[config.mk]
export PLATFORM = ihp-sg13g2
export DESIGN_NAME = pcie_cpl_tag_tracker
export DESIGN_NICKNAME = d
export VERILOG_FILES = /design/src/rtl/pcie_cpl_tag_tracker.sv
export SDC_FILE = /design/constraint.sdc
export NUM_CORES = 2
export LEC_CHECK = 0
export ABC_AREA = 1
export BUFFER_PORTS_ARGS = -buffer_cell sg13g2_buf_2
export CORE_AREA = 18 18 577 580
export DETAILED_ROUTE_END_ITERATION = 16
export DIE_AREA = 0 0 595 598
export GPL_ROUTABILITY_DRIVEN = 1
export PLACE_DENSITY = 0.54
export SETUP_SLACK_MARGIN = 0.15
export SLEW_MARGIN = 20
export SYNTH_ARGS = -nofsm -noshare
export SYNTH_HDL_FRONTEND = slang
export SYNTH_SLANG_ARGS = --single-unit
[constraint.sdc]
create_clock -name clk -period 7.7 [get_ports clk]
set_clock_uncertainty 0.1 [all_clocks]
set_input_delay 0.385 -clock clk [delete_from_list [all_inputs] [get_ports clk]]
set_output_delay 0.385 -clock clk [all_outputs]
set_load 0.02 [all_outputs]
[src/rtl/pcie_cpl_tag_tracker.sv]
// -----------------------------------------------------------------------------
// pcie_cpl_tag_tracker
//
// Tracks outstanding PCIe read requests by tag. Each completion is annotated
// with the request's user context and its byte offset within the request.
// When the final completion of a request arrives, the tag is retired and
// handed back to the tag allocator.
//
// Ports
//   clk, rst_n            : clock, asynchronous active-low reset
//   s_req_*               : issued read request (tag, byte count, context);
//                           always ready
//   s_cpl_*               : received completion (tag, payload bytes)
//   m_cpl_*               : annotated completion (tag, ctx, offset, last, err),
//                           registered, one cycle after acceptance
//   m_tag_free_*          : retired tag returned to the allocator
//   outstanding           : number of currently active tags
//   err_sticky            : any protocol error seen since reset
// -----------------------------------------------------------------------------
module pcie_cpl_tag_tracker #(
    parameter int PCIE_TAG_BITS = 5,
    parameter int CTX_WIDTH     = 16,
    parameter int BC_BITS       = 13
) (
    input  logic                     clk,
    input  logic                     rst_n,
    input  logic [PCIE_TAG_BITS-1:0] s_req_tag,
    input  logic [BC_BITS-1:0]       s_req_bytes,
    input  logic [CTX_WIDTH-1:0]     s_req_ctx,
    input  logic                     s_req_valid,
    output logic                     s_req_ready,
    input  logic [PCIE_TAG_BITS-1:0] s_cpl_tag,
    input  logic [BC_BITS-1:0]       s_cpl_bytes,
    input  logic                     s_cpl_valid,
    output logic                     s_cpl_ready,
    output logic [PCIE_TAG_BITS-1:0] m_cpl_tag,
    output logic [CTX_WIDTH-1:0]     m_cpl_ctx,
    output logic [BC_BITS-1:0]       m_cpl_offset,
    output logic                     m_cpl_last,
    output logic                     m_cpl_err,
    output logic                     m_cpl_valid,
    input  logic                     m_cpl_ready,
    output logic [PCIE_TAG_BITS-1:0] m_tag_free_data,
    output logic                     m_tag_free_valid,
    input  logic                     m_tag_free_ready,
    output logic [PCIE_TAG_BITS:0]   outstanding,
    output logic                     err_sticky
);

    localparam int NTAGS = 1 << PCIE_TAG_BITS;
    localparam logic [PCIE_TAG_BITS:0] OUT_ONE = 1;

    // Per-tag table. Only the active bits need reset; the data fields are
    // always rewritten when a tag is (re)activated.
    logic [NTAGS-1:0]     r_active;
    logic [BC_BITS-1:0]   r_remain [NTAGS];
    logic [BC_BITS-1:0]   r_offset [NTAGS];
    logic [CTX_WIDTH-1:0] r_ctx    [NTAGS];

    logic                     r_cpl_valid;
    logic [PCIE_TAG_BITS-1:0] r_cpl_tag;
    logic [CTX_WIDTH-1:0]     r_cpl_ctx;
    logic [BC_BITS-1:0]       r_cpl_offset;
    logic                     r_cpl_last;
    logic                     r_cpl_err;
    logic                     r_free_valid;
    logic [PCIE_TAG_BITS-1:0] r_free_data;
    logic [PCIE_TAG_BITS:0]   r_outstanding;
    logic                     r_err_sticky;

    logic                 w_cpl_ready;
    logic                 w_cpl_fire;
    logic                 w_cpl_active;
    logic [BC_BITS-1:0]   w_cpl_remain;
    logic                 w_cpl_err;
    logic                 w_cpl_last;
    logic                 w_cpl_upd;
    logic                 w_retire;
    logic                 w_req_ok;
    logic                 w_req_err;

    // A completion may only be taken when both output slots can accept a new
    // value this cycle, since a last completion loads both at once.
    assign w_cpl_ready  = (!r_cpl_valid || m_cpl_ready) && (!r_free_valid || m_tag_free_ready);
    assign w_cpl_fire   = s_cpl_valid && w_cpl_ready;

    // All lookups use the table state before this cycle's request is applied.
    assign w_cpl_active = r_active[s_cpl_tag];
    assign w_cpl_remain = r_remain[s_cpl_tag];
    assign w_cpl_err    = !w_cpl_active || (s_cpl_bytes == '0) || (s_cpl_bytes > w_cpl_remain);
    assign w_cpl_last   = !w_cpl_err && (s_cpl_bytes == w_cpl_remain);
    assign w_cpl_upd    = w_cpl_fire && !w_cpl_err;
    assign w_retire     = w_cpl_upd && w_cpl_last;

    // A tag being retired this cycle is still active here, so a request to
    // it is rejected.
    assign w_req_ok     = s_req_valid && !r_active[s_req_tag] && (s_req_bytes != '0);
    assign w_req_err    = s_req_valid && !w_req_ok;

    always_ff @(posedge clk or negedge rst_n) begin
        if (!rst_n) begin
            r_active <= '0;
        end else begin
            if (w_retire) r_active[s_cpl_tag] <= 1'b0;
            if (w_req_ok) r_active[s_req_tag] <= 1'b1;
        end
    end

    // A valid completion needs an active tag and a new request needs an
    // inactive one, so the two writes below never target the same entry.
    always_ff @(posedge clk) begin
        if (w_cpl_upd) begin
            r_remain[s_cpl_tag] <= w_cpl_remain - s_cpl_bytes;
            r_offset[s_cpl_tag] <= r_offset[s_cpl_tag] + s_cpl_bytes;
        end
        if (w_req_ok) begin
            r_remain[s_req_tag] <= s_req_bytes;
            r_offset[s_req_tag] <= '0;
            r_ctx[s_req_tag]    <= s_req_ctx;
        end
    end

    always_ff @(posedge clk or negedge rst_n) begin
        if (!rst_n) begin
            r_cpl_valid   <= 1'b0;
            r_cpl_tag     <= '0;
            r_cpl_ctx     <= '0;
            r_cpl_offset  <= '0;
            r_cpl_last    <= 1'b0;
            r_cpl_err     <= 1'b0;
            r_free_valid  <= 1'b0;
            r_free_data   <= '0;
            r_outstanding <= '0;
            r_err_sticky  <= 1'b0;
        end else begin
            if (w_cpl_fire) begin
                r_cpl_valid  <= 1'b1;
                r_cpl_tag    <= s_cpl_tag;
                r_cpl_ctx    <= r_ctx[s_cpl_tag];
                r_cpl_offset <= r_offset[s_cpl_tag];
                r_cpl_last   <= w_cpl_last;
                r_cpl_err    <= w_cpl_err;
            end else if (m_cpl_ready) begin
                r_cpl_valid  <= 1'b0;
            end

            if (w_retire) begin
                r_free_valid <= 1'b1;
                r_free_data  <= s_cpl_tag;
            end else if (m_tag_free_ready) begin
                r_free_valid <= 1'b0;
            end

            case ({w_req_ok, w_retire})
                2'b10:   r_outstanding <= r_outstanding + OUT_ONE;
                2'b01:   r_outstanding <= r_outstanding - OUT_ONE;
                default: r_outstanding <= r_outstanding;
            endcase

            if (w_req_err || (w_cpl_fire && w_cpl_err)) r_err_sticky <= 1'b1;
        end
    end

    assign s_req_ready      = 1'b1;
    assign s_cpl_ready      = w_cpl_ready;
    assign m_cpl_valid      = r_cpl_valid;
    assign m_cpl_tag        = r_cpl_tag;
    assign m_cpl_ctx        = r_cpl_ctx;
    assign m_cpl_offset     = r_cpl_offset;
    assign m_cpl_last       = r_cpl_last;
    assign m_cpl_err        = r_cpl_err;
    assign m_tag_free_valid = r_free_valid;
    assign m_tag_free_data  = r_free_data;
    assign outstanding      = r_outstanding;
    assign err_sticky       = r_err_sticky;

endmodule

==> flow_summary.json <==
{
  "ys_warn_count": 1,
  "io_buffer_count": 108,
  "first_pass_iters": 7,
  "gp_congestion": 0.529,
  "ir_drop_v": 0.0115,
  "setup_tns_ns": 0,
  "syn_to_final_growth_pct": 16.1,
  "whs_path_depth": 3,
  "slowest_stage": "nor2_1",
  "hold_slack_ns": 0.157,
  "rsz0062_at_grt": "no",
  "postRouteAntennaNets": 0,
  "dieArea_um2": 356000,
  "p_switching_w": 0.00447,
  "r2r_cells": 26,
  "layout_min_cycle_time_ns": 5.66,
  "leakagePower_nw": 11200,
  "slew_headroom_pct": 52.9,
  "ys_seq_area_share_pct": 56.2,
  "dpl_worst_slack_ns": 2.14,
  "fin_ws_ns": 2.04,
  "cp_max_fo": 8,
  "fmax_mhz": 177,
  "cpMostUsedCell": "buf_1",
  "syn_area_per_cell_um2": 17.2,
  "clockRootBuffer": "buf_16",
  "drt_iter0_drc": 4561,
  "grt_use_total_pct": 12.0,
  "clock_path_buffers": 4,
  "slew_violations": 0,
  "seqPwrFrac_pct": 57.2,
  "syn-cell-area_um2": 124000,
  "cts_setup_buffers": 0,
  "total_power_w": 0.0218,
  "drive_gt1_share_pct": 6.88,
  "nets": 9193,
  "maxCapViolCount": 0,
  "dpl.hpwl_um": 269000,
  "grt_pass1_vias": 59352,
  "internal-power_w": 0.0173,
  "nFillCells": 18510,
  "ys_types": 36,
  "num_io_pins": 110,
  "numCtsBuffers": 228,
  "hold_viol_final": 0,
  "slowest_delay_ns": 0.72,
  "p_per_area_nw_per_um2": 151,
  "switching_share_pct": 20.5,
  "cts-htree-levels": 5,
  "stdcell_area_um2": 144000,
  "status": "complete, but fails checks",
  "tightest_slew_ns": 1.18,
  "drv_fanout": 1,
  "dieHeight_um": 598,
  "grt_overflow": 0,
  "required_ns": 7.91,
  "arrival_ns": 5.87,
  "antenna_found_initial": 8,
  "detail_route.wl_per_cell_um": 37.5,
  "cts_tree": "done",
  "start_util_pct": 39.8,
  "worstSetupPathType": "in2reg",
  "grt_pass1_wl_um": 486000,
  "clk_pin_slew_worst_paths_ns": 0.02,
  "fp.dieW_um": 595,
  "routed_wirelength_um": 343000,
  "placed_area_um2": 133000,
  "cts-resized-gates": 0,
  "num_tap_cells": 0,
  "hold_path.class": "in2reg",
  "clk_latency_ns": 0.45,
  "std_cell_rows": 148,
  "post-route-period-util_pct": 73.5,
  "critPathLaunchType": "input port",
  "diodes": 0,
  "p_comb_share_pct": 10.9,
  "finalSetupViolCount": 0,
  "synth_seq_cells": 1426,
  "via_per_inst": 6.52,
  "netlist_instances": 7240,
  "grt_start_max_net_pins": 17,
  "coreArea_um2": 313000,
  "drc": 0,
  "clockPowerShare_pct": 31.9,
  "violations": "fanout limit",
  "crit_path_end_kind": "register",
  "cts_hold_buffers": 14,
  "via_count": 59670,
  "cts.sinks": 1426,
  "synth-main-ff-cell": "dfrbpq_1"
}
logic make-up (layout without fill, tap and decap cells):
family                 Yosys count  in the layout  share of synthesized area (%)
buffers and inverters         1361           1924                           9.96
AND/OR/NAND/NOR               1952           1952                           12.5
XOR/XNOR                        33             33                          0.385
AO/OA/AOI/OAI                 2459           2459                           20.8
flip-flops                    1426           1426                           56.2
multiplexers                     8              8                          0.117
other                            1           1345                        0.00584
cells in the final DEF (no fill, tap or decap):
cell	count
dfrbpq_1	1426
nor2b_1	34
xnor2_1	19
nand2_1	1092
dlygate4sd3_1	16
inv_2	47
inv_4	31
tiehi	1345
mux2_1	8
nand4_1	12
buf_4	2
nor2_1	477
buf_2	112
nand2b_1	13
nor3_2	4
nand2b_2	3
a22oi_1	734
buf_16	242
a221oi_1	388
nor2_2	67
inv_8	2
nor4_1	51
nor3_1	21
a21oi_1	330
inv_1	560
inv_16	1
and2_1	12
nor2b_2	3
buf_1	911
nand2_2	83
nand3_1	58
xor2_1	14
a21oi_2	10
a21o_1	21
nor4_2	22
o21ai_1	976
worst max-delay path: cells and delay by family:
family,cells,cell delay (ns)
AOI/OAI and AO/OA,1,0.06
xor gates and xnor gates,1,0.09
buffers and inverters,12,2.41
and+or+nand+nor,19,2.90
worst paths after layout:
kind | to | startpoint | slack [ns]
max | r_offset[11][4]$_SDFFE_PP0P_ | s_cpl_tag[1] | 2.04
min | r_ctx[11][0]$_DFFE_PP_ | s_req_ctx[0] | 0.16
max reg2reg | r_offset[11][4]$_SDFFE_PP0P_ | r_remain[12][0]$_DFFE_PP_ | 3.19
min reg2reg | r_ctx[7][6]$_DFFE_PP_ | r_ctx[7][6]$_DFFE_PP_ | 0.19
max in group asynchronous | m_cpl_offset[2]$_DFFE_PN0P_ | rst_n | 6.15
min in group asynchronous | r_active[10]$_DFF_PN0_ | rst_n | 0.21
sequential cells by signal (all words and copies together), names as in the netlist:
name              flops
r_ctx               512
r_offset            416
r_remain            416
r_active             32
m_cpl_ctx            16
m_cpl_offset         13
outstanding           6
m_cpl_tag             5
m_tag_free_data       5
err_sticky            1
m_cpl_err             1
m_cpl_last            1
m_cpl_valid           1
m_tag_free_valid      1
cells in the mapped netlist, drive strengths merged, types with 21 or more instances:
library cell / n / share of area [%]
a21o: 21 / 0.21
a21oi: 340 / 2.5
a221oi: 388 / 4.5
a22oi: 734 / 6.4
buf: 720 / 6.9
dfrbpq: 1426 / 56
inv: 641 / 3.1
nand2: 1175 / 7.1
nand3: 58 / 0.42
nor2: 544 / 3.4
nor2b: 37 / 0.28
nor3: 25 / 0.21
nor4: 73 / 0.83
o21ai: 976 / 7.1
power by group through the flow:
| stage | Clock, W | Combinational (W) | Sequential [W] |
|---|---|---|---|
| floorplan | 0 | 0.00164 | 0.0124 |
| global placement | 0 | 0.00231 | 0.0125 |
| detailed placement | 0 | 0.00233 | 0.0125 |
| CTS | 0.00697 | 0.00235 | 0.0125 |
| global route | 0.00724 | 0.00265 | 0.0126 |
| finish | 0.00695 | 0.00238 | 0.0125 |
area by class of cell:
type                       instances  area, µm²  area share (%)
clock buffer                     242      11000            7.60
inverter                         641       3800            2.63
multi-input combinational       4452      42100            29.1
sequential                      1426      69900            48.4
tie                             1345       9760            6.76
timing repair buffer            1041       7920            5.48
metal layers:
| metal | global-route usage [%] | wire length [µm] | vias up |
|---|---|---|---|
| Metal1 | - | - | 28722 |
| Metal2 | 29.4 | 174000 | 28820 |
| Metal3 | 18.9 | 147000 | 2076 |
| Metal4 | 0.876 | 22000 | 52 |
| Metal5 | 0.0340 | 517 | - |
per-stage QoR:
step	utilization [%]	instances
floorplan	-	8584
global placement	42.6	8889
detailed placement	42.6	8889
CTS	46.2	9145
global route	46.2	9147
finish	46.2	9147
Power figures use the tool's default switching activity.
